This design was run with modified .lib files in place of the original ASAP7 PDK's. Gate delays, capacitances and power were changed (see the excerpt below), so these are not the results of the original ASAP7. The PDK's .lef, .gds and wire RC files are unchanged.

$ cat src/rtl/downsample_pkg.sv
// Shared types for downsample_ctrl: Q8.8 position, FSM state and bilinear fetch order.
package downsample_pkg;

  typedef logic [23:0] pos_q8_8_t;

  typedef enum logic [1:0] {
    IDLE  = 2'd0,
    FETCH = 2'd1,
    EMIT  = 2'd2,
    DONE  = 2'd3
  } state_t;

  // fetch step k: bit1 selects the ceil row, bit0 the ceil column
  localparam logic [2:0] K_A4   = 3'd0;
  localparam logic [2:0] K_A3   = 3'd1;
  localparam logic [2:0] K_A2   = 3'd2;
  localparam logic [2:0] K_A1   = 3'd3;
  localparam logic [2:0] K_LAST = 3'd4;

endpackage

$ cat src/rtl/bilinear_interpolation.sv
// Combinational bilinear blend of four neighbours with 8-bit fractional weights.
module bilinear_interpolation #(
  parameter int DW = 8
) (
  input  logic [7:0]    x,
  input  logic [7:0]    y,
  input  logic [DW-1:0] a1,
  input  logic [DW-1:0] a2,
  input  logic [DW-1:0] a3,
  input  logic [DW-1:0] a4,
  output logic [DW-1:0] result
);

  logic [8:0]     wx0, wy0;
  logic [DW+8:0]  top, bot;
  logic [DW+17:0] acc;

  // a4/a3 are the floor row, a2/a1 the ceil row; weights sum to 256 per axis
  assign wx0 = 9'd256 - {1'b0, x};
  assign wy0 = 9'd256 - {1'b0, y};
  assign top = (DW+9)'(a4) * (DW+9)'(wx0) + (DW+9)'(a3) * (DW+9)'(x);
  assign bot = (DW+9)'(a2) * (DW+9)'(wx0) + (DW+9)'(a1) * (DW+9)'(x);
  assign acc = (DW+18)'(top) * (DW+18)'(wy0) + (DW+18)'(bot) * (DW+18)'(y);
  assign result = DW'(acc >> 16);

endmodule

$ cat src/rtl/downsample_ctrl.sv
// Bilinear downsampler sequencer: 4 SRAM reads per output pixel, then one ofmap handshake.
// Optional DOWNSAMPLE_CTRL_EDGE_CLAMP_EN clamps ceil indices to the last input row/column.
module downsample_ctrl
  import downsample_pkg::*;
#(
  parameter  int STRIDE_Q8_8 = 369,
  parameter  int HIN         = 27,
  parameter  int HOUT        = 19,
  parameter  int DW          = 8,
  localparam int AW_IN       = $clog2(HIN*HIN),
  localparam int AW_OUT      = $clog2(HOUT*HOUT)
) (
  input  logic              clk,
  input  logic              rst_n,
  input  logic              start,
  output logic              busy,
  output logic              done,
  output logic              rd_en,
  output logic [AW_IN-1:0]  rd_addr,
  input  logic [DW-1:0]     rd_data,
  output logic              of_valid,
  input  logic              of_ready,
  output logic [AW_OUT-1:0] of_addr,
  output logic [DW-1:0]     of_data
);

  localparam int        IW   = (HOUT > 1) ? $clog2(HOUT) : 1;
  localparam pos_q8_8_t STEP = pos_q8_8_t'(STRIDE_Q8_8);

  state_t            state;
  logic [2:0]        k;
  logic [IW-1:0]     i, j;
  pos_q8_8_t         pos_h, pos_w;
  logic [DW-1:0]     a1, a2, a3, a4;
  logic [AW_OUT-1:0] out_idx;
  logic [15:0]       floor_h, floor_w, ceil_h_raw, ceil_w_raw, ceil_h, ceil_w, row, col;
  logic [31:0]       addr_full;
  logic              last_col, last_row;

  assign floor_h    = pos_h[23:8];
  assign floor_w    = pos_w[23:8];
  assign ceil_h_raw = floor_h + 16'd1;
  assign ceil_w_raw = floor_w + 16'd1;

`ifdef DOWNSAMPLE_CTRL_EDGE_CLAMP_EN
  assign ceil_h = (ceil_h_raw > 16'(HIN-1)) ? 16'(HIN-1) : ceil_h_raw;
  assign ceil_w = (ceil_w_raw > 16'(HIN-1)) ? 16'(HIN-1) : ceil_w_raw;
`else
  assign ceil_h = ceil_h_raw;
  assign ceil_w = ceil_w_raw;
`endif

  assign row       = k[1] ? ceil_h : floor_h;
  assign col       = k[0] ? ceil_w : floor_w;
  assign addr_full = 32'(row) * 32'(HIN) + 32'(col);

  assign rd_en    = (state == FETCH) && (k < K_LAST);
  assign rd_addr  = rd_en ? AW_IN'(addr_full) : '0;
  assign busy     = (state != IDLE);
  assign done     = (state == DONE);
  assign of_valid = (state == EMIT);
  assign of_addr  = out_idx;
  assign last_col = (j == IW'(HOUT-1));
  assign last_row = (i == IW'(HOUT-1));

  bilinear_interpolation #(.DW(DW)) u_interp (
    .x      (pos_w[7:0]),
    .y      (pos_h[7:0]),
    .a1     (a1),
    .a2     (a2),
    .a3     (a3),
    .a4     (a4),
    .result (of_data)
  );

  always_ff @(posedge clk) begin
    if (!rst_n) begin
      state   <= IDLE;
      k       <= '0;
      i       <= '0;
      j       <= '0;
      pos_h   <= '0;
      pos_w   <= '0;
      out_idx <= '0;
      a1      <= '0;
      a2      <= '0;
      a3      <= '0;
      a4      <= '0;
    end else begin
      case (state)
        IDLE: if (start) begin
          state   <= FETCH;
          k       <= '0;
          i       <= '0;
          j       <= '0;
          pos_h   <= '0;
          pos_w   <= '0;
          out_idx <= '0;
        end
        FETCH: begin
          // SRAM data for step k lands one cycle later, at k+1
          case (k)
            K_A4 + 3'd1: a4 <= rd_data;
            K_A3 + 3'd1: a3 <= rd_data;
            K_A2 + 3'd1: a2 <= rd_data;
            K_A1 + 3'd1: a1 <= rd_data;
            default: ;
          endcase
          if (k == K_LAST) state <= EMIT;
          else             k     <= k + 3'd1;
        end
        EMIT: if (of_ready) begin
          k       <= '0;
          out_idx <= out_idx + AW_OUT'(1);
          if (last_col) begin
            j     <= '0;
            pos_w <= '0;
            if (last_row) begin
              state <= DONE;
            end else begin
              i     <= i + IW'(1);
              pos_h <= pos_h + STEP;
              state <= FETCH;
            end
          end else begin
            j     <= j + IW'(1);
            pos_w <= pos_w + STEP;
            state <= FETCH;
          end
        end
        DONE:    state <= IDLE;
        default: state <= IDLE;
      endcase
    end
  end

endmodule

$ cat config.mk
export PLATFORM = asap7
export DESIGN_NAME = downsample_ctrl
export DESIGN_NICKNAME = d
export VERILOG_FILES = /design/src/rtl/downsample_pkg.sv /design/src/rtl/bilinear_interpolation.sv /design/src/rtl/downsample_ctrl.sv
export SDC_FILE = /design/constraint.sdc
export NUM_CORES = 1
export LEC_CHECK = 0
export BUFFER_PORTS_ARGS = -buffer_cell BUFx2_ASAP7_75t_R
export CAP_MARGIN = 20
export CORE_ASPECT_RATIO = 0.9
export CORE_MARGIN = 1
export CORE_UTILIZATION = 40
export CORNER = WC
export CTS_BUF_LIST = BUFx16f_ASAP7_75t_R
export DETAILED_ROUTE_END_ITERATION = 10
export GPL_ROUTABILITY_DRIVEN = 0
export HOLD_SLACK_MARGIN = 8.0
export PLACE_DENSITY = 0.66
export SLEW_MARGIN = 20
export SYNTH_ARGS = -nofsm -noshare
export SYNTH_HDL_FRONTEND = slang
export SYNTH_HIERARCHICAL = 1
export SYNTH_MINIMUM_KEEP_SIZE = 0
export SYNTH_SLANG_ARGS = --single-unit
export TNS_END_PERCENT = 1
export WC_NLDM_LIB_FILES = /design/modified/asap7sc7p5t_AO_RVT_SS_nldm_211120.lib /design/modified/asap7sc7p5t_INVBUF_RVT_SS_nldm_220122.lib /design/modified/asap7sc7p5t_OA_RVT_SS_nldm_211120.lib /design/modified/asap7sc7p5t_SIMPLE_RVT_SS_nldm_211120.lib /design/modified/asap7sc7p5t_SEQ_RVT_SS_nldm_220123.lib
$ cat constraint.sdc
# times in ps, capacitances in fF
create_clock -name clk -period 3990 [get_ports clk]
set_clock_uncertainty 5 [all_clocks]
set_input_delay 0 -clock clk [delete_from_list [all_inputs] [get_ports clk]]
set_output_delay 0 -clock clk [all_outputs]
set_load 1 [all_outputs]
$ cat asap7_excerpts/config.mk
# Some lines of asap7/config.mk
# The design's config.mk overrides what is set with ?=.
export DONT_USE_CELLS          = *x1p*_ASAP7* *xp*_ASAP7*
export DONT_USE_CELLS          += SDF* ICG*
export MIN_ROUTING_LAYER       ?= M2
export MIN_CLK_ROUTING_LAYER   ?= M4
export MAX_ROUTING_LAYER       ?= M7
$ cat asap7_excerpts/tech.lef
# Some lines of asap7/lef/asap7_tech_1x_201209.lef
LAYER M1
  TYPE ROUTING ;
  DIRECTION VERTICAL ;
  PITCH 0.036 ;
  WIDTH 0.018 ;
END M1
LAYER M2
  TYPE ROUTING ;
  DIRECTION HORIZONTAL ;
  WIDTH 0.018 ;
  PITCH 0.045 0.036 ;
END M2
LAYER M3
  TYPE ROUTING ;
  DIRECTION VERTICAL ;
  PITCH 0.036 ;
  WIDTH 0.018 ;
END M3
LAYER M4
  TYPE ROUTING ;
  DIRECTION HORIZONTAL ;
  PITCH 0.048 ;
  WIDTH 0.024 ;
END M4
LAYER M5
  TYPE ROUTING ;
  DIRECTION VERTICAL ;
  PITCH 0.048 ;
  WIDTH 0.024 ;
END M5
LAYER M6
  TYPE ROUTING ;
  DIRECTION HORIZONTAL ;
  PITCH 0.064 ;
  WIDTH 0.032 ;
END M6
LAYER M7
  TYPE ROUTING ;
  DIRECTION VERTICAL ;
  PITCH 0.064 ;
  WIDTH 0.032 ;
  TYPE ROUTING ;
  DIRECTION VERTICAL ;
END M7
# Some lines of asap7/lef/asap7sc7p5t_28_R_1x_220121a.lef
SITE asap7sc7p5t
  CLASS CORE ;
  SIZE 0.054 BY 0.270 ;
END asap7sc7p5t
$ cat asap7_excerpts/setRC.tcl
# Some lines of asap7/setRC.tcl
# kohm/um and fF/um, for estimates until the routed wires are extracted.
set_layer_rc -layer M2 -resistance 4.62311E-02 -capacitance 1.84542E-01
set_layer_rc -layer M3 -resistance 3.63251E-02 -capacitance 1.53955E-01
set_layer_rc -layer M4 -resistance 2.03083E-02 -capacitance 1.89434E-01
set_layer_rc -layer M5 -resistance 1.93005E-02 -capacitance 1.71593E-01
set_layer_rc -layer M6 -resistance 1.18619E-02 -capacitance 1.76146E-01
set_layer_rc -layer M7 -resistance 1.25311E-02 -capacitance 1.47030E-01
set_wire_rc -signal -resistance 3.23151E-02 -capacitance 1.73323E-01
set_wire_rc -clock -resistance 5.13971E-02 -capacitance 1.44549E-01
$ cat asap7_excerpts/modified/cells.lib
/* modified .lib: these are not the original PDK's values */
/* An excerpt, not the whole library; the values are the modified ones that the flow read. It holds,
   for a selection of cell families, the type with the most total area after synthesis (run 1). Some
   cells of the worst setup path after layout (run 1) are included. Some of that path's arcs have
   their delay table, with only the index points near the path's slews and loads. Where several
   tables fit an arc's edges, the slowest sets its delay; tables that set no delay on this path are
   left out. The other tables are samples, cut to their first index points. Units and nominal
   conditions, the same in each file, are given once. Other cells, attributes and tables are
   omitted. */
/* /design/modified/asap7sc7p5t_AO_RVT_SS_nldm_211120.lib (modified) */
library (asap7sc7p5t_AO_RVT_SS_nldm_211120) {
  delay_model : table_lookup;
  capacitive_load_unit (1,ff);
  leakage_power_unit : "1pW";
  time_unit : "1ps";
  voltage_unit : "1V";
  nom_voltage : 0.63;
  lu_table_template (delay_template_7x7_x1) {
    variable_1 : input_net_transition;
    variable_2 : total_output_net_capacitance;
  }
  cell (AO21x1_ASAP7_75t_R) {
    area : 0.08748;
    leakage_power () {
      value : 2935.85;
    }
    pin (Y) {
      direction : output;
      function : "(A1 * A2) + (B)";
      timing () {
        related_pin : "A1";
        timing_sense : positive_unate;
        timing_type : combinational;
        cell_rise (delay_template_7x7_x1) {
          index_1 ("5, 10, 20");
          index_2 ("0.72, 1.44");
          values ( \
            "28.4553, 34.5103", \
            "29.9114, 35.9701", \
            "32.7278, 38.7469" \
          );
        }
      }
    }
    pin (A1) {
      direction : input;
      capacitance : 0.529941;
    }
    pin (A2) {
      direction : input;
      capacitance : 0.5441;
    }
    pin (B) {
      direction : input;
      capacitance : 0.545015;
    }
  }
}
/* /design/modified/asap7sc7p5t_INVBUF_RVT_SS_nldm_220122.lib (modified) */
library (asap7sc7p5t_INVBUF_RVT_SS_nldm_211120) {
  lu_table_template (delay_template_7x7_x1) {
    variable_1 : input_net_transition;
    variable_2 : total_output_net_capacitance;
  }
  power_lut_template (power_template_7x7_x1) {
    variable_1 : input_transition_time;
    variable_2 : total_output_net_capacitance;
  }
  cell (BUFx2_ASAP7_75t_R) {
    area : 0.0729;
    leakage_power () {
      value : 2904.29;
    }
    pin (Y) {
      direction : output;
      function : "A";
      timing () {
        related_pin : "A";
        timing_sense : positive_unate;
        timing_type : combinational;
        cell_fall (delay_template_7x7_x1) {
          index_1 ("10, 20");
          index_2 ("1.44, 2.88");
          values ( \
            "26.7014, 30.9167", \
            "29.9921, 34.2224" \
          );
        }
      }
    }
    pin (A) {
      direction : input;
      capacitance : 0.541955;
    }
  }
  cell (INVx1_ASAP7_75t_R) {
    area : 0.04374;
    leakage_power () {
      value : 1145.6;
    }
    pin (Y) {
      direction : output;
      function : "!A";
      timing () {
        related_pin : "A";
        timing_sense : negative_unate;
        timing_type : combinational;
        cell_rise (delay_template_7x7_x1) {
          index_1 ("20, 40, 80");
          index_2 ("0.72, 1.44, 2.88, 5.76");
          values ( \
            "15.5142, 20.4294, 29.9019, 48.6575", \
            "20.5711, 27.3627, 37.6439, 56.4537", \
            "27.2645, 36.7215, 50.9225, 71.9493" \
          );
        }
      }
      internal_power () {
        related_pin : "A";
        rise_power (power_template_7x7_x1) {
          index_1 ("5, 10, 20");
          index_2 ("0.72, 1.44");
          values ( \
            "0.0805379, 0.0817811", \
            "0.0782356, 0.0800077", \
            "0.0755976, 0.0768228" \
          );
        }
      }
    }
    pin (A) {
      direction : input;
      capacitance : 0.584554;
    }
  }
}
/* /design/modified/asap7sc7p5t_OA_RVT_SS_nldm_211120.lib (modified) */
library (asap7sc7p5t_OA_RVT_SS_nldm_211120) {
  lu_table_template (delay_template_7x7_x1) {
    variable_1 : input_net_transition;
    variable_2 : total_output_net_capacitance;
  }
  cell (OA211x2_ASAP7_75t_R) {
    area : 0.11664;
    leakage_power () {
      value : 3142.61;
    }
    pin (Y) {
      direction : output;
      function : "(A1 * B * C) + (A2 * B * C)";
      timing () {
        related_pin : "B";
        timing_sense : positive_unate;
        timing_type : combinational;
        when : "(A1 * A2 * C)";
        cell_fall (delay_template_7x7_x1) {
          index_1 ("10, 20, 40");
          index_2 ("1.44, 2.88, 5.76");
          values ( \
            "47.8446, 53.3229, 61.9312", \
            "50.6629, 56.1389, 64.7339", \
            "56.8444, 62.3167, 70.9532" \
          );
        }
      }
    }
    pin (A1) {
      direction : input;
      capacitance : 0.529446;
    }
    pin (A2) {
      direction : input;
      capacitance : 0.563242;
    }
    pin (B) {
      direction : input;
      capacitance : 0.426982;
    }
    pin (C) {
      direction : input;
      capacitance : 0.438933;
    }
  }
}
/* /design/modified/asap7sc7p5t_SIMPLE_RVT_SS_nldm_211120.lib (modified) */
library (asap7sc7p5t_SIMPLE_RVT_SS_nldm_211120) {
  lu_table_template (delay_template_7x7_x1) {
    variable_1 : input_net_transition;
    variable_2 : total_output_net_capacitance;
  }
  power_lut_template (power_template_7x7_x1) {
    variable_1 : input_transition_time;
    variable_2 : total_output_net_capacitance;
  }
  cell (AND2x2_ASAP7_75t_R) {
    area : 0.08748;
    leakage_power () {
      value : 3184.43;
    }
    pin (Y) {
      direction : output;
      function : "(A * B)";
    }
    pin (A) {
      direction : input;
      capacitance : 0.545945;
    }
    pin (B) {
      direction : input;
      capacitance : 0.598273;
    }
  }
  cell (AND3x1_ASAP7_75t_R) {
    area : 0.08748;
    pin (Y) {
      direction : output;
      function : "(A * B * C)";
      timing () {
        related_pin : "B";
        timing_sense : positive_unate;
        timing_type : combinational;
        cell_fall (delay_template_7x7_x1) {
          index_1 ("10, 20, 40");
          index_2 ("0.72, 1.44");
          values ( \
            "23.0361, 27.0457", \
            "26.694, 30.712", \
            "32.9208, 37.0478" \
          );
        }
      }
    }
    pin (A) {
      direction : input;
      capacitance : 0.669375;
    }
    pin (B) {
      direction : input;
      capacitance : 0.623582;
    }
    pin (C) {
      direction : input;
      capacitance : 0.622618;
    }
  }
  cell (FAx1_ASAP7_75t_R) {
    area : 0.20412;
    leakage_power () {
      value : 3879.99;
    }
    pin (CON) {
      direction : output;
      function : "(!A * !B) + (!A * !CI) + (!B * !CI)";
      internal_power () {
        related_pin : "CI";
        when : "(!A * B)";
        rise_power (power_template_7x7_x1) {
          index_1 ("5, 10, 20");
          index_2 ("0.72, 1.44, 2.88");
          values ( \
            "0.123023, 0.123461, 0.124038", \
            "0.122273, 0.12303, 0.123751", \
            "0.120368, 0.121311, 0.122459" \
          );
        }
      }
    }
    pin (SN) {
      direction : output;
      function : "(A * B * !CI) + (A * !B * CI) + (!A * B * CI) + (!A * !B * !CI)";
    }
    pin (A) {
      direction : input;
      capacitance : 2.0177;
    }
    pin (B) {
      direction : input;
      capacitance : 2.20772;
    }
    pin (CI) {
      direction : input;
      capacitance : 1.67532;
    }
  }
  cell (MAJx2_ASAP7_75t_R) {
    area : 0.13122;
    pin (Y) {
      direction : output;
      function : "(A * B) + (A * C) + (B * C)";
      timing () {
        related_pin : "C";
        timing_sense : positive_unate;
        timing_type : combinational;
        when : "(!A * B)";
        cell_fall (delay_template_7x7_x1) {
          index_1 ("10, 20, 40");
          index_2 ("2.88, 5.76");
          values ( \
            "53.3399, 63.1889", \
            "56.6328, 66.5", \
            "62.5416, 72.3772" \
          );
        }
      }
    }
    pin (A) {
      direction : input;
      capacitance : 0.667056;
    }
    pin (B) {
      direction : input;
      capacitance : 1.25548;
    }
    pin (C) {
      direction : input;
      capacitance : 1.05915;
    }
  }
  cell (NAND2x1_ASAP7_75t_R) {
    area : 0.08748;
    leakage_power () {
      value : 1030.1;
    }
    pin (Y) {
      direction : output;
      function : "(!A) + (!B)";
      timing () {
        related_pin : "B";
        timing_sense : negative_unate;
        timing_type : combinational;
        cell_rise (delay_template_7x7_x1) {
          index_1 ("80, 160, 320");
          index_2 ("5.76, 11.52, 23.04");
          values ( \
            "61.1388, 92.0128, 153.502", \
            "83.3146, 117.902, 179.177", \
            "113.223, 161.31, 231.29" \
          );
        }
      }
    }
    pin (A) {
      direction : input;
      capacitance : 0.952646;
    }
    pin (B) {
      direction : input;
      capacitance : 0.952177;
    }
  }
  cell (NOR2x1_ASAP7_75t_R) {
    area : 0.08748;
    leakage_power () {
      value : 1825.92;
    }
    pin (Y) {
      direction : output;
      function : "(!A * !B)";
      timing () {
        related_pin : "A";
        timing_sense : negative_unate;
        timing_type : combinational;
        cell_rise (delay_template_7x7_x1) {
          index_1 ("5, 10, 20");
          index_2 ("0.72, 1.44");
          values ( \
            "11.2952, 15.0618", \
            "12.6172, 16.4117", \
            "14.9058, 18.7287" \
          );
        }
      }
    }
    pin (A) {
      direction : input;
      capacitance : 1.25047;
    }
    pin (B) {
      direction : input;
      capacitance : 1.27102;
    }
  }
  cell (OR2x6_ASAP7_75t_R) {
    area : 0.17496;
    pin (Y) {
      direction : output;
      function : "(A) + (B)";
      timing () {
        related_pin : "B";
        timing_sense : positive_unate;
        timing_type : combinational;
        cell_fall (delay_template_7x7_x1) {
          index_1 ("80, 160, 320");
          index_2 ("2.88, 5.76");
          values ( \
            "56.7041, 61.1636", \
            "68.343, 73.0889", \
            "83.6958, 88.9018" \
          );
        }
      }
    }
    pin (A) {
      direction : input;
      capacitance : 1.09177;
    }
    pin (B) {
      direction : input;
      capacitance : 1.07532;
    }
  }
  cell (OR3x1_ASAP7_75t_R) {
    area : 0.08748;
    leakage_power () {
      value : 1610.33;
    }
    pin (Y) {
      direction : output;
      function : "(A) + (B) + (C)";
    }
    pin (A) {
      direction : input;
      capacitance : 0.631556;
    }
    pin (B) {
      direction : input;
      capacitance : 0.587538;
    }
    pin (C) {
      direction : input;
      capacitance : 0.588138;
    }
  }
  cell (TIELOx1_ASAP7_75t_R) {
    area : 0.04374;
    leakage_power () {
      value : 2.01995;
    }
    pin (L) {
      direction : output;
      function : "0";
    }
  }
  cell (XNOR2x1_ASAP7_75t_R) {
    area : 0.17496;
    pin (Y) {
      direction : output;
      function : "(A * B) + (!A * !B)";
      timing () {
        related_pin : "A";
        timing_sense : positive_unate;
        timing_type : combinational;
        when : "B";
        cell_fall (delay_template_7x7_x1) {
          index_1 ("10, 20, 40");
          index_2 ("0.72, 1.44, 2.88");
          values ( \
            "24.7053, 27.7041, 33.3234", \
            "27.6298, 30.684, 36.4942", \
            "33.0653, 36.2349, 42.0666" \
          );
        }
      }
    }
    pin (A) {
      direction : input;
      capacitance : 1.30951;
    }
    pin (B) {
      direction : input;
      capacitance : 1.3178;
    }
  }
  cell (XNOR2x2_ASAP7_75t_R) {
    area : 0.16038;
    leakage_power () {
      value : 5477.53;
    }
    pin (Y) {
      direction : output;
      function : "(A * B) + (!A * !B)";
      internal_power () {
        related_pin : "B";
        when : "!A";
        rise_power (power_template_7x7_x1) {
          index_1 ("5, 10");
          index_2 ("1.44, 2.88");
          values ( \
            "0.425087, 0.431152", \
            "0.421197, 0.427134" \
          );
        }
      }
    }
    pin (A) {
      direction : input;
      capacitance : 0.84806;
    }
    pin (B) {
      direction : input;
      capacitance : 0.807264;
    }
  }
}
/* /design/modified/asap7sc7p5t_SEQ_RVT_SS_nldm_220123.lib (modified) */
library (asap7sc7p5t_SEQ_RVT_SS_nldm_220123) {
  lu_table_template (delay_template_7x7) {
    variable_1 : input_net_transition;
    variable_2 : total_output_net_capacitance;
  }
  cell (DFFHQNx1_ASAP7_75t_R) {
    area : 0.2916;
    leakage_power () {
      value : 4344.57;
    }
    pin (QN) {
      direction : output;
      function : "IQN";
      timing () {
        related_pin : "CLK";
        timing_sense : non_unate;
        timing_type : rising_edge;
        cell_rise (delay_template_7x7) {
          index_1 ("5, 10, 20");
          index_2 ("2.88, 5.76");
          values ( \
            "80.1421, 99.1422", \
            "81.7691, 100.766", \
            "85.0726, 104.077" \
          );
        }
      }
    }
    pin (CLK) {
      direction : input;
      capacitance : 0.527033;
    }
    pin (D) {
      direction : input;
      capacitance : 0.619177;
    }
    ff (IQN,IQNN) {
      clocked_on : "CLK";
      next_state : "!D";
    }
  }
}
The following results are with the modified .lib, not the original.
# The excerpt's cells in the synthesized netlist (run 1)
# synth_cells_by_type
lib_cell	n	total_area_um2
FAx1	402	82.056
XNOR2x2	220	35.284
INVx1	773	33.811
AND2x2	347	30.356
DFFHQNx1	92	26.827
NOR2x1	154	13.472
NAND2x1	135	11.810
AND3x1	133	11.635
BUFx2	151	11.008
MAJx2	67	8.792
OR3x1	89	7.786
OA211x2	60	6.998
AO21x1	75	6.561
XNOR2x1	7	1.225
OR2x6	1	0.175
TIELOx1	1	0.044
other types (33)	398	48.551
all cells	3105	336.390

# Slew, load and delay along the final worst setup path (run 1)
# Loads are pin plus wire capacitance. Wire resistance can move a delay away from a plain table lookup.
# layout_path_start
kind	flip-flop to output port
launch_clock_arrival_ps	62.3
# layout_path_arcs
lib_cell	arc	edge_in_out	input_wire_delay_ps	in_slew_ps	fanout	load_cap_fF	arc_delay_ps	out_arrival_ps
DFFHQNx1	CLK to QN	rise to rise	0.0	17.9	4	3.89	91.0	153.2
INVx2	A to Y	rise to fall	0.2	66.6	22	22.00	78.0	231.4
OR3x2	C to Y	fall to fall	6.8	132.8	17	14.33	114.7	352.9
OR2x6	B to Y	fall to fall	1.4	92.9	6	4.84	61.5	415.8
OR3x1	C to Y	fall to fall	0.5	23.7	7	6.99	82.5	498.8
NAND2x1	B to Y	fall to rise	0.8	84.8	14	11.48	92.7	592.3
AND3x1	C to Y	rise to rise	1.9	154.7	1	2.45	69.7	663.9
FAx1	B to CON	rise to fall	0.3	47.5	2	2.29	56.2	720.3
FAx1	CON to SN	fall to rise	0.0	71.2	1	0.62	36.5	756.9
INVx1	A to Y	rise to fall	0.0	58.4	1	1.71	30.0	786.9
FAx1	CI to SN	fall to rise	0.1	32.3	1	0.64	62.6	849.5
INVx1	A to Y	rise to fall	0.0	59.6	1	2.06	32.7	882.3
[... 29 more ...]	n/a	n/a	n/a	n/a	n/a	n/a	n/a	n/a
FAx1	B to SN	rise to fall	0.2	45.9	1	0.64	73.3	2616.8
INVx1	A to Y	fall to rise	0.0	42.7	1	2.29	34.2	2651.0
FAx1	B to SN	rise to fall	0.2	44.0	4	3.92	181.9	2833.1
OR2x2	B to Y	fall to fall	0.3	208.0	1	1.12	71.6	2904.9
MAJx2	C to Y	fall to fall	0.1	23.0	5	3.40	59.2	2964.2
AND3x1	B to Y	fall to fall	0.2	37.0	1	0.53	30.9	2995.4
OA211x2	B to Y	fall to fall	0.0	11.2	1	0.92	46.2	3041.6
OA22x2	B2 to Y	fall to fall	0.1	18.9	5	3.38	44.4	3086.1
OR3x1	B to Y	fall to fall	0.4	29.6	2	2.42	59.1	3145.6
MAJx2	B to Y	fall to fall	0.4	36.6	1	1.37	57.9	3204.0
XNOR2x1	A to Y	fall to fall	0.1	24.2	1	0.61	28.3	3232.3
BUFx2	A to Y	fall to fall	0.0	14.8	1	1.19	27.5	3259.9
# layout_capture
arrival_time_ps	3260.0
required_ps	3985.0
slack_ps	725.0

The following results are with the modified .lib, not the original.
==> results of run 1 <==
-- per-layer routing --
metal,up-vias,routed length (um),GRT usage
M7,-,0,0
M6,0,0,0
M5,2,47,0.007602
M4,48,647,0.01401
M3,1263,3301,0.1716
M2,13300,2671,0.2173
M1,8389,-,-
-- cell usage after synthesis (5+ instances only) --
| master | n | area share |
|---|---|---|
| OA211x2_ASAP7_75t_R | 60 | 0.021 |
| AND5x1_ASAP7_75t_R | 9 | 0.0031 |
| INVx1_ASAP7_75t_R | 773 | 0.10 |
| MAJx2_ASAP7_75t_R | 67 | 0.026 |
| XNOR2x1_ASAP7_75t_R | 7 | 0.0036 |
| NOR2x1_ASAP7_75t_R | 154 | 0.040 |
| OR4x1_ASAP7_75t_R | 18 | 0.0055 |
| AO21x1_ASAP7_75t_R | 75 | 0.020 |
| NAND2x1_ASAP7_75t_R | 135 | 0.035 |
| FAx1_ASAP7_75t_R | 402 | 0.24 |
| AND2x2_ASAP7_75t_R | 347 | 0.090 |
| BUFx2_ASAP7_75t_R | 151 | 0.033 |
| AO22x1_ASAP7_75t_R | 15 | 0.0059 |
| XOR2x2_ASAP7_75t_R | 81 | 0.039 |
| OR5x1_ASAP7_75t_R | 9 | 0.0031 |
| OAI22x1_ASAP7_75t_R | 5 | 0.0022 |
| OA21x2_ASAP7_75t_R | 64 | 0.019 |
| AOI22x1_ASAP7_75t_R | 5 | 0.0022 |
| AND3x1_ASAP7_75t_R | 133 | 0.035 |
| AOI21x1_ASAP7_75t_R | 18 | 0.0062 |
| AND4x1_ASAP7_75t_R | 32 | 0.0097 |
| OR3x1_ASAP7_75t_R | 89 | 0.023 |
| DFFHQNx1_ASAP7_75t_R | 92 | 0.080 |
| XNOR2x2_ASAP7_75t_R | 220 | 0.10 |
| AO32x1_ASAP7_75t_R | 12 | 0.0042 |
| OA22x2_ASAP7_75t_R | 8 | 0.0035 |
| OAI21x1_ASAP7_75t_R | 27 | 0.0094 |
| OR2x2_ASAP7_75t_R | 59 | 0.015 |
-- final timing paths --
| kind | depth (start not counted) | to | slack, ps | startpoint |
|---|---|---|---|---|
| worst max register to register | 7 | pos_h[17] | 3408 | j[1] |
| worst max-delay path | 48 | of_data[6] | 725 | pos_w[1] |
| worst min register to register | 2 | of_addr[7] | 92 | of_addr[6] |
| worst min-delay path | 3 | j[3] | 13 | rst_n |
-- power groups by stage --
| stage | logic, mW | clock network (mW) | registers [mW] |
|---|---|---|---|
| after floorplan | 0.0179 | 0 | 0.0190 |
| after global placement | 0.0189 | 0 | 0.0194 |
| after detailed placement | 0.0189 | 0 | 0.0194 |
| after CTS | 0.0192 | 0.0205 | 0.0189 |
| after global routing | 0.0198 | 0.0212 | 0.0189 |
| final | 0.0192 | 0.0204 | 0.0188 |
-- layout make-up --
| type | count | area share |
|---|---|---|
| multi-input combinational | 2077 | 0.7660 |
| sequential | 92 | 0.07792 |
| timing repair buffer | 104 | 0.02219 |
| tap | 253 | 0.02143 |
| tie | 1 | 0.0001270 |
| clock buffer | 9 | 0.008384 |
| clock inverter | 7 | 0.004870 |
| inverter | 777 | 0.09913 |
-- kinds of logic (layout without fill, tap and decap cells) --
logic type                 after synthesis  after routing  synth area share
and+or+nand+nor                        999            999            0.2669
buffers and inverters                  935            897            0.1361
AOI/OAI and AO/OA                      301            301           0.09990
other                                    1              1         0.0001300
xor gates and xnor gates               308            308            0.1471
adders and majority gates              469            469            0.2701
DFF                                     92             92           0.07975
-- state kept, by name, summed over array words and instances (netlist names) --
register,cells
a3,8
a2,8
k,3
a1,8
a4,8
i,5
pos_h,18
of_addr,9
j,5
pos_w,18
state,2
-- per-stage QoR --
| step | cell area [um2] | setup slack, ps | util | hold WS, ps | total power [mW] |
|---|---|---|---|---|---|
| floorplan | 336.4 | 1116 | - | 21.72 | 0.03694 |
| finish | 344.3 | 725.0 | 0.4138 | 12.53 | 0.05837 |
| CTS | 344.0 | 734.6 | 0.4135 | 8.992 | 0.05851 |
| global route | 344.3 | 557.2 | 0.4138 | 12.60 | 0.05976 |
| detailed placement | 338.1 | 807.1 | 0.4063 | 46.55 | 0.03828 |
| global placement | 337.7 | 860.0 | 0.4059 | 47.52 | 0.03822 |
-- worst max-delay path: cells and delay by family, from the launching register on --
| family | cells | cell delay [ps] |
|---|---|---|
| adders and majority gates | 21 | 1715 |
| and+or+nand+nor | 9 | 638 |
| buffers and inverters | 14 | 582 |
| AOI/OAI and AO/OA | 3 | 124 |
| DFF | 1 | 91 |
| xor gates and xnor gates | 1 | 28 |
==> summary.txt, run 1 <==
Run status
  • Status: finished, final reports clean

Clocking
  • CTS Root Cell: BUFx16f_ASAP7_75t_R
  • Hold-fix buffers, CTS: 19
  • # clock sinks: 92
  • TritonCTS clock tree: done
  • Register clock-pin slew on the reported worst setup and hold paths: 19 ps
  • Number of buffers created by CTS: 9
  • Setup bufs post-CTS: 0
  • CTS-repair resized insts: 0
  • Worst skew pair latency: 66 ps
  • H-tree lvl count: 3
  • Maximum count of clock buffers along a single path: 2

Floorplan
  • Number of placement rows: 101
  • Width of the die: 32.57 um
  • Die outline height: 29.51 um
  • Die area: 961.1 um2
  • Floorplan Core Area: 832.0 um2
  • Effective utilization at floorplan: 0.4043
  • Boundary Pins: 43

Global route
  • Global-route wire length before repair: 10830 um
  • Maximum number of pins on one net before global-route repair: 49
  • Aggregate global-route resource usage: 0.08466
  • Total congestion overflow after global routing: 0
  • Via count of the first global-routing pass: 21650

STA
  • Max-slew headroom: 0.2682
  • Setup repair after global routing missed its margin: false
  • Crit path time final: 3265 ps
  • Slew at the pin closest to its max-slew limit: 234.2 ps
  • Final-report setup violation count: 0
  • Total negative setup slack: 0 ps
  • Share of the clock period used by the worst path: 0.8183
  • Hold violation count in the final report: 0
  • Achievable clock frequency: 306.3 MHz
  • Count of final max-slew check failures: 0

Logic synthesis
  • Syn_area_per_cell: 0.1083 um2
  • Primary FF master, synth: DFFHQNx1_ASAP7_75t_R
  • Yosys warns: 33
  • Number of library cell types mapped by synthesis: 49
  • Fraction of the yosys area taken by sequential cells: 0.07975
  • Post-synthesis register bit count: 92
  • Number of instances in the synthesized netlist: 3105
  • Syn Nets: 3519
  • Cell area after synthesis: 336.4 um2
  • Share of synthesized registers carrying an async set or reset: 0

Job
  • Max cap viols: 0

Drt
  • Via Count: 23000
  • Wire length after detailed routing: 6667 um
  • Iter 0 DRT Violations: 583
  • Number of nets still failing antenna checks after routing: 0
  • Avg WL per Cell: 2.008 um
  • First-pass DRT Iterations: 6
  • Post-route DRC violation count: 0
  • Via density per instance: 6.928

Finish
  • Combined area of the multi-input logic cells: 263.7 um2
  • Most frequent cells in the layout: INVx1_ASAP7_75t_R (769), FAx1_ASAP7_75t_R (402), AND2x2_ASAP7_75t_R (347), XNOR2x2_ASAP7_75t_R (220), NOR2x1_ASAP7_75t_R (154)
  • Fraction of layout instances using a drive strength above 1: 0.3410
  • Diode count: 0
  • Seq. cell area: 26.83 um2
  • Commonest non-fill, non-tap cell in the layout: INVx1_ASAP7_75t_R
  • # fillers: 4360
  • Layout area overhead: 2.354%
  • Final nets: 3476
  • Final Instance Count excl. Fillers: 3320

Placement
  • Placed cells: 3281
  • DP HPWL: 5511 um
  • Count of buffers inserted at the top-level ports: 42

Setup path
  • WP data arrival: 3260 ps
  • Worst endpoint required time: 3985 ps
  • Delay of the slowest cell on the worst path: 187 ps
  • Most numerous cell on the critical path: FAx1_ASAP7_75t_R
  • Critical path capture point type: output pin
  • Category of the most critical setup path: reg2out
  • Max FO, Critical Path: 22
  • Worst path slowest cell: FAx1_ASAP7_75t_R
  • Worst Setup Start Kind: flop

Power
  • Power share of the sequential group: 0.323
  • Internal portion of total power: 0.03129 mW
  • Sw power: 0.01941 mW
  • Combinational Power Share: 0.328
  • Ratio of total power to cell area: 169.5 nW/um2
  • VDD IR-drop max: 193.0 uV
  • Switching power share of the total: 0.3325
  • Clock share of power: 0.349
  • Total leakage power: 7669 nW

Hold path
  • Class of the most critical hold timing path: in2reg
(Power assumes the default switching activity.)
==> inputs of run 2 (changes only) <==
clock period = 3420 ps   (was 3990 ps; I/O delays follow)
The following results are with the modified .lib, not the original.
==> summary.txt, run 2 (synthesis gave the netlist of run 1 again) <==
Run status
  • Status: finished, final reports clean (unchanged)

STA
  • Achievable clock frequency: 308.4 MHz
  • Max-slew headroom: 0.2664 (was 0.2682)
  • Hold violation count in the final report: 0 (unchanged)
  • Slew at the pin closest to its max-slew limit: 234.8 ps (was 234.2 ps)
  • Setup repair after global routing missed its margin: false (unchanged)
  • Crit path time final: 3243 ps
  • Setup ws final: 177.3 ps (was 725.0 ps)
  • Share of the clock period used by the worst path: 0.9482
  • Count of final max-slew check failures: 0 (unchanged)
  • Final-report setup violation count: 0 (unchanged)
  • Total negative setup slack: 0 ps (unchanged)

Power
  • Clock share of power: 0.353 (was 0.349)
  • VDD IR-drop max: 207.0 uV (was 193.0 uV)
  • Total leakage power: 7687 nW (was 7669 nW)
  • Sw power: 0.02246 mW (was 0.01941 mW)
  • Ratio of total power to cell area: 193.2 nW/um2 (was 169.5 nW/um2)
  • Internal portion of total power: 0.03648 mW (was 0.03129 mW)
  • Combinational Power Share: 0.318 (was 0.328)
  • Power share of the sequential group: 0.329 (was 0.323)
  • Switching power share of the total: 0.3371 (was 0.3325)

Floorplan
  • Width of the die: 32.57 um (unchanged)
  • Boundary Pins: 43 (unchanged)
  • Die area: 961.1 um2 (unchanged)
  • Floorplan Core Area: 832.0 um2 (unchanged)
  • Die outline height: 29.51 um (unchanged)
  • Number of placement rows: 101 (unchanged)
  • Effective utilization at floorplan: 0.4043 (unchanged)

Global route
  • Aggregate global-route resource usage: 0.08477 (was 0.08466)
  • Via count of the first global-routing pass: 21530 (was 21650)
  • Global-route wire length before repair: 10850 um (was 10830 um)
  • Total congestion overflow after global routing: 0 (unchanged)
  • Maximum number of pins on one net before global-route repair: 48 (was 49)

Clocking
  • CTS Root Cell: BUFx16f_ASAP7_75t_R (unchanged)
  • TritonCTS clock tree: done (unchanged)
  • Register clock-pin slew on the reported worst setup and hold paths: 19 ps (about the same)
  • Number of buffers created by CTS: 9 (unchanged)
  • Maximum count of clock buffers along a single path: 2 (unchanged)
  • Setup bufs post-CTS: 0 (unchanged)
  • # clock sinks: 92 (unchanged)
  • Worst skew pair latency: 64 ps (was 66 ps)
  • H-tree lvl count: 3 (unchanged)

Drt
  • Iter 0 DRT Violations: 607 (was 583)
  • Wire length after detailed routing: 6645 um (was 6667 um)
  • Via Count: 23030 (was 23000)
  • Avg WL per Cell: 1.998 um (was 2.008 um)
  • M3 WL: 3279 um (was 3301 um)
  • Post-route DRC violation count: 0 (unchanged)
  • Total M4 wirelength after detailed routing: 637 um (was 647 um)
  • Wire length the detailed router placed on M2: 2661 um (was 2671 um)
  • Uppermost signal routing layer after detailed routing: M6
  • Number of nets still failing antenna checks after routing: 0 (unchanged)
  • First-pass DRT Iterations: 4 (was 6)
  • Via density per instance: 6.924 (was 6.928)

Setup path
  • Worst path slowest cell: FAx1_ASAP7_75t_R (unchanged)
  • Most numerous cell on the critical path: FAx1_ASAP7_75t_R (unchanged)
  • WP data arrival: 3238 ps (was 3260 ps)
  • Register-to-register setup slack: 2824 ps (was 3408 ps)
  • Worst Setup Start Kind: flop (unchanged)
  • Worst R2R Start: state[1] (was j[1])
  • Max FO, Critical Path: 32 (was 22)
  • Reg-to-reg endpoint: pos_h[17] (unchanged)
  • Worst endpoint required time: 3415 ps (was 3985 ps)
  • Category of the most critical setup path: reg2out (unchanged)
  • Delay of the slowest cell on the worst path: 184 ps (was 187 ps)
  • Depth of the worst register-to-register path: 8 (was 7)
  • Critical path capture point type: output pin (unchanged)

Finish
  • Seq. cell area: 26.83 um2 (unchanged)
  • # fillers: 4323 (was 4360)
  • Fraction of layout instances using a drive strength above 1: 0.3423 (was 0.3410)
  • Commonest non-fill, non-tap cell in the layout: INVx1_ASAP7_75t_R (unchanged)
  • Combined area of the multi-input logic cells: 263.7 um2 (unchanged)
  • Final nets: 3482 (was 3476)
  • Most frequent cells in the layout: INVx1_ASAP7_75t_R (769), FAx1_ASAP7_75t_R (402), AND2x2_ASAP7_75t_R (347), XNOR2x2_ASAP7_75t_R (220), NOR2x1_ASAP7_75t_R (154) (unchanged)
  • Diode count: 0 (unchanged)
  • Layout area overhead: 2.505% (was 2.354%)

Hold path
  • Class of the most critical hold timing path: in2reg (unchanged)
  • Cell count of the worst hold path: 4 (was 3)
  • Sink of the worst hold path: j[3] (unchanged)
  • Critical hold path startpoint: rst_n (unchanged)

Placement
  • Pre-CTS setup slack: 242.6 ps (was 807.1 ps)
  • Count of buffers inserted at the top-level ports: 42 (unchanged)
  • DP HPWL: 5502 um (was 5511 um)

Job
  • Max cap viols: 0 (unchanged)
[run 2: cell types whose count changed in the layout (fill, tap and decap cells not counted)]
cell                      change
BUFx2_ASAP7_75t_R             +3
BUFx3_ASAP7_75t_R             +3
CKINVDCx10_ASAP7_75t_R        -2
BUFx4f_ASAP7_75t_R            +1
BUFx5_ASAP7_75t_R             -1
CKINVDCx8_ASAP7_75t_R         +1
CKINVDCx9p33_ASAP7_75t_R      +1
[run 2: worst max-delay path by stage]
| stage | slack [ps] | endpoint | depth (start not counted) | start |
|---|---|---|---|---|
| 6_report | 177 | of_data[6] | 48 | pos_w[0] |
| 3_5_place_dp | 243 | of_data[6] | 48 | pos_w[0] |
| 2_1_floorplan | 546 | of_data[6] | 50 | pos_w[0] |
| 4_1_cts | 169 | of_data[6] | 48 | pos_w[0] |
| 3_3_place_gp | 288 | of_data[6] | 48 | pos_w[0] |
| 5_1_grt | 22 | of_data[6] | 48 | pos_w[0] |
[run 2: critical path: cells and delay by family (launching register included)]
kind	cells	cell delay, ps
AOI/OAI and AO/OA	3	125
DFF	1	88
adders and majority gates	21	1710
buffers and inverters	14	565
and+or+nand+nor	9	641
xor gates and xnor gates	1	28
[run 2: layout make-up]
cell class	instances	share of cell area
flip-flops and latches	92	0.07780
multi-input cells	2077	0.7648
repair buffers	110	0.02355
inverters	777	0.09899
clock inverters	7	0.004947
tie cells	1	0.0001268
well taps	253	0.02140
clock buffers	9	0.008372
[run 2: per-stage QoR]
| step | instance area, um2 | total power [mW] | cells | util | hold slack [ps] |
|---|---|---|---|---|---|
| global placement | 337.9 | 0.04338 | 3279 | 0.4061 | 45.46 |
| CTS | 344.2 | 0.06690 | 3319 | 0.4138 | 23.02 |
| floorplan | 336.4 | 0.04180 | 3105 | - | 21.72 |
| global route | 344.8 | 0.06837 | 3326 | 0.4144 | 24.72 |
| detailed placement | 338.2 | 0.04341 | 3283 | 0.4065 | 45.33 |
| finish | 344.8 | 0.06662 | 3326 | 0.4144 | 25.19 |
[run 2: timing repair]
action / 4_1_cts / 5_1_grt
gates resized for setup: 0 / 0
hold buffers: 20 / 0
endpoints found under the hold margin: 40 / 0
[run 2: per-layer routing]
metal / up-vias / track usage
M7: - / 0
M6: 0 / 0
M5: 2 / 0.009273
M4: 49 / 0.01227
M3: 1217 / 0.1698
M2: 13360 / 0.2201
M1: 8397 / -
[run 2: power groups by stage]
stage | clock network (mW) | registers (mW) | logic (mW)
2_1_floorplan | 0 | 0.0222 | 0.0196
3_3_place_gp | 0 | 0.0225 | 0.0209
3_5_place_dp | 0 | 0.0225 | 0.0209
4_1_cts | 0.0238 | 0.0219 | 0.0212
5_1_grt | 0.0246 | 0.0219 | 0.0219
6_report | 0.0235 | 0.0219 | 0.0212
==> inputs of run 3 (changes only) <==
RECOVER_POWER = 100   (was unset)
The following results are with the modified .lib, not the original.
==> summary.txt, run 3 (synthesis gave the netlist of run 1 again) <==
Floorplan
  • Die outline height: 29.51 um (unchanged)
  • Boundary Pins: 43 (unchanged)
  • Number of placement rows: 101 (unchanged)
  • Floorplan Core Area: 832.0 um2 (unchanged)
  • Die area: 961.1 um2 (unchanged)
  • Effective utilization at floorplan: 0.4043 (unchanged)
  • Width of the die: 32.57 um (unchanged)

Finish
  • Layout area overhead: 2.470% (was 2.505%)
  • Diode count: 0 (unchanged)
  • Most frequent cells in the layout: INVx1_ASAP7_75t_R (770), FAx1_ASAP7_75t_R (402), AND2x2_ASAP7_75t_R (347), XNOR2x2_ASAP7_75t_R (220), NOR2x1_ASAP7_75t_R (154) (was INVx1_ASAP7_75t_R (769), FAx1_ASAP7_75t_R (402), AND2x2_ASAP7_75t_R (347), XNOR2x2_ASAP7_75t_R (220), NOR2x1_ASAP7_75t_R (154))
  • Final nets: 3482 (unchanged)
  • Seq. cell area: 26.83 um2 (unchanged)
  • Final instance area: 344.7 um2 (was 344.8 um2)
  • Commonest non-fill, non-tap cell in the layout: INVx1_ASAP7_75t_R (unchanged)
  • # fillers: 4324 (was 4323)
  • Combined area of the multi-input logic cells: 263.6 um2 (was 263.7 um2)
  • Fraction of layout instances using a drive strength above 1: 0.3420 (was 0.3423)

Global route
  • Via count of the first global-routing pass: 21530 (unchanged)
  • Total congestion overflow after global routing: 0 (unchanged)
  • Maximum number of pins on one net before global-route repair: 48 (unchanged)
  • Aggregate global-route resource usage: 0.08477 (unchanged)
  • Global-route wire length before repair: 10850 um (unchanged)

Clocking
  • CTS-repair resized insts: 0 (unchanged)
  • Number of buffers created by CTS: 9 (unchanged)
  • H-tree lvl count: 3 (unchanged)
  • Register clock-pin slew on the reported worst setup and hold paths: 19 ps (about the same)
  • TritonCTS clock tree: done (unchanged)
  • Worst skew pair latency: 64 ps (about the same)
  • Setup bufs post-CTS: 0 (unchanged)
  • Maximum count of clock buffers along a single path: 2 (unchanged)
  • CTS Root Cell: BUFx16f_ASAP7_75t_R (unchanged)
  • Hold-fix buffers, CTS: 20 (unchanged)
  • # clock sinks: 92 (unchanged)

Drt
  • Wire length after detailed routing: 6641 um (was 6645 um)
  • Via Count: 23010 (was 23030)
  • Avg WL per Cell: 1.997 um (was 1.998 um)
  • Wire length the detailed router placed on M2: 2658 um (was 2661 um)
  • First-pass DRT Iterations: 4 (unchanged)
  • Number of nets still failing antenna checks after routing: 0 (unchanged)
  • Total M4 wirelength after detailed routing: 637 um (unchanged)
  • Post-route DRC violation count: 0 (unchanged)
  • Via density per instance: 6.918 (was 6.924)
  • Iter 0 DRT Violations: 607 (unchanged)
  • M3 WL: 3279 um (unchanged)

STA
  • Share of the clock period used by the worst path: 0.9503 (was 0.9482)
  • Crit path time final: 3250 ps (was 3243 ps)
  • Final-report setup violation count: 0 (unchanged)
  • Slew at the pin closest to its max-slew limit: 234.2 ps (was 234.8 ps)
  • Hold violation count in the final report: 0 (unchanged)
  • Count of final max-slew check failures: 0 (unchanged)
  • Max-slew headroom: 0.2680 (was 0.2664)
  • Achievable clock frequency: 307.7 MHz (was 308.4 MHz)
  • Total negative setup slack: 0 ps (unchanged)
  • Setup repair after global routing missed its margin: false (unchanged)

Setup path
  • Category of the most critical setup path: reg2out (unchanged)
  • Worst endpoint required time: 3415 ps (about the same)
  • Delay of the slowest cell on the worst path: 184 ps (about the same)
  • Worst Setup Start Kind: flop (unchanged)
  • Worst path slowest cell: FAx1_ASAP7_75t_R (unchanged)
  • Most numerous cell on the critical path: FAx1_ASAP7_75t_R (unchanged)
  • Register-to-register setup slack: 2791 ps (was 2824 ps)
  • Max FO, Critical Path: 32 (unchanged)
  • Critical path capture point type: output pin (unchanged)
  • WP data arrival: 3245 ps (was 3238 ps)

Run status
  • Status: finished, final reports clean (unchanged)

Power
  • Ratio of total power to cell area: 193.2 nW/um2 (about the same)
  • VDD IR-drop max: 207.0 uV (about the same)
  • Total leakage power: 7678 nW (was 7687 nW)

Placement
  • Count of buffers inserted at the top-level ports: 42 (unchanged)
  • Dpl cell area: 338.2 um2 (unchanged)
  • DP HPWL: 5502 um (unchanged)

Job
  • Max cap viols: 0 (unchanged)

Hold path
  • Class of the most critical hold timing path: in2reg (unchanged)
[run 3: metrics by stage]
| stage | power (mW) | hold WS, ps | worst slack (ps) | utilization | instances |
|---|---|---|---|---|---|
| after floorplan | 0.04180 | 21.72 | 545.8 | - | 3105 |
| after global placement | 0.04338 | 45.46 | 288.0 | 0.4061 | 3279 |
| after detailed placement | 0.04341 | 45.33 | 242.6 | 0.4065 | 3283 |
| after CTS | 0.06690 | 23.02 | 168.6 | 0.4138 | 3319 |
| after global routing | 0.06836 | 24.72 | 13.45 | 0.4143 | 3326 |
| final | 0.06661 | 25.18 | 169.9 | 0.4143 | 3326 |
[run 3: worst max-delay path: cells and delay by family, from the launching register on]
kind / cells / cell delay [ps]
xor gates and xnor gates: 1 / 28
and+or+nand+nor: 9 / 649
DFF: 1 / 88
AOI/OAI and AO/OA: 3 / 125
adders and majority gates: 21 / 1710
buffers and inverters: 14 / 565
[run 3: final cells by class]
type / count / share of cell area
Multi-Input combinational cell: 2077 / 0.7648
Inverter: 777 / 0.09893
Sequential cell: 92 / 0.07783
Timing Repair Buffer: 110 / 0.02356
Tap cell: 253 / 0.02140
Clock buffer: 9 / 0.008375
Clock inverter: 7 / 0.004949
Tie cell: 1 / 0.0001269
[run 3: worst paths after layout]
check / to / startpoint / cells after the start
setup reg to reg: pos_h[17] / state[1] / 8
hold / removal: j[3] / rst_n / 4
setup / recovery: of_data[6] / pos_w[0] / 48
hold reg to reg: of_addr[7] / of_addr[6] / 2
[run 3: routing by layer]
metal  GRT usage  part of all wire
M2        0.2201              0.40
M3        0.1698              0.49
M4       0.01227             0.096
M5      0.009273            0.0096
M6             0           0.00015
M7             0                 0
[run 3: where the power goes]
| group | internal, mW | switching [mW] | leakage, nW |
|---|---|---|---|
| Clock | 0.0103 | 0.0131 | 125 |
| Combinational | 0.00514 | 0.00881 | 7230 |
| Sequential | 0.0211 | 0.000541 | 320 |
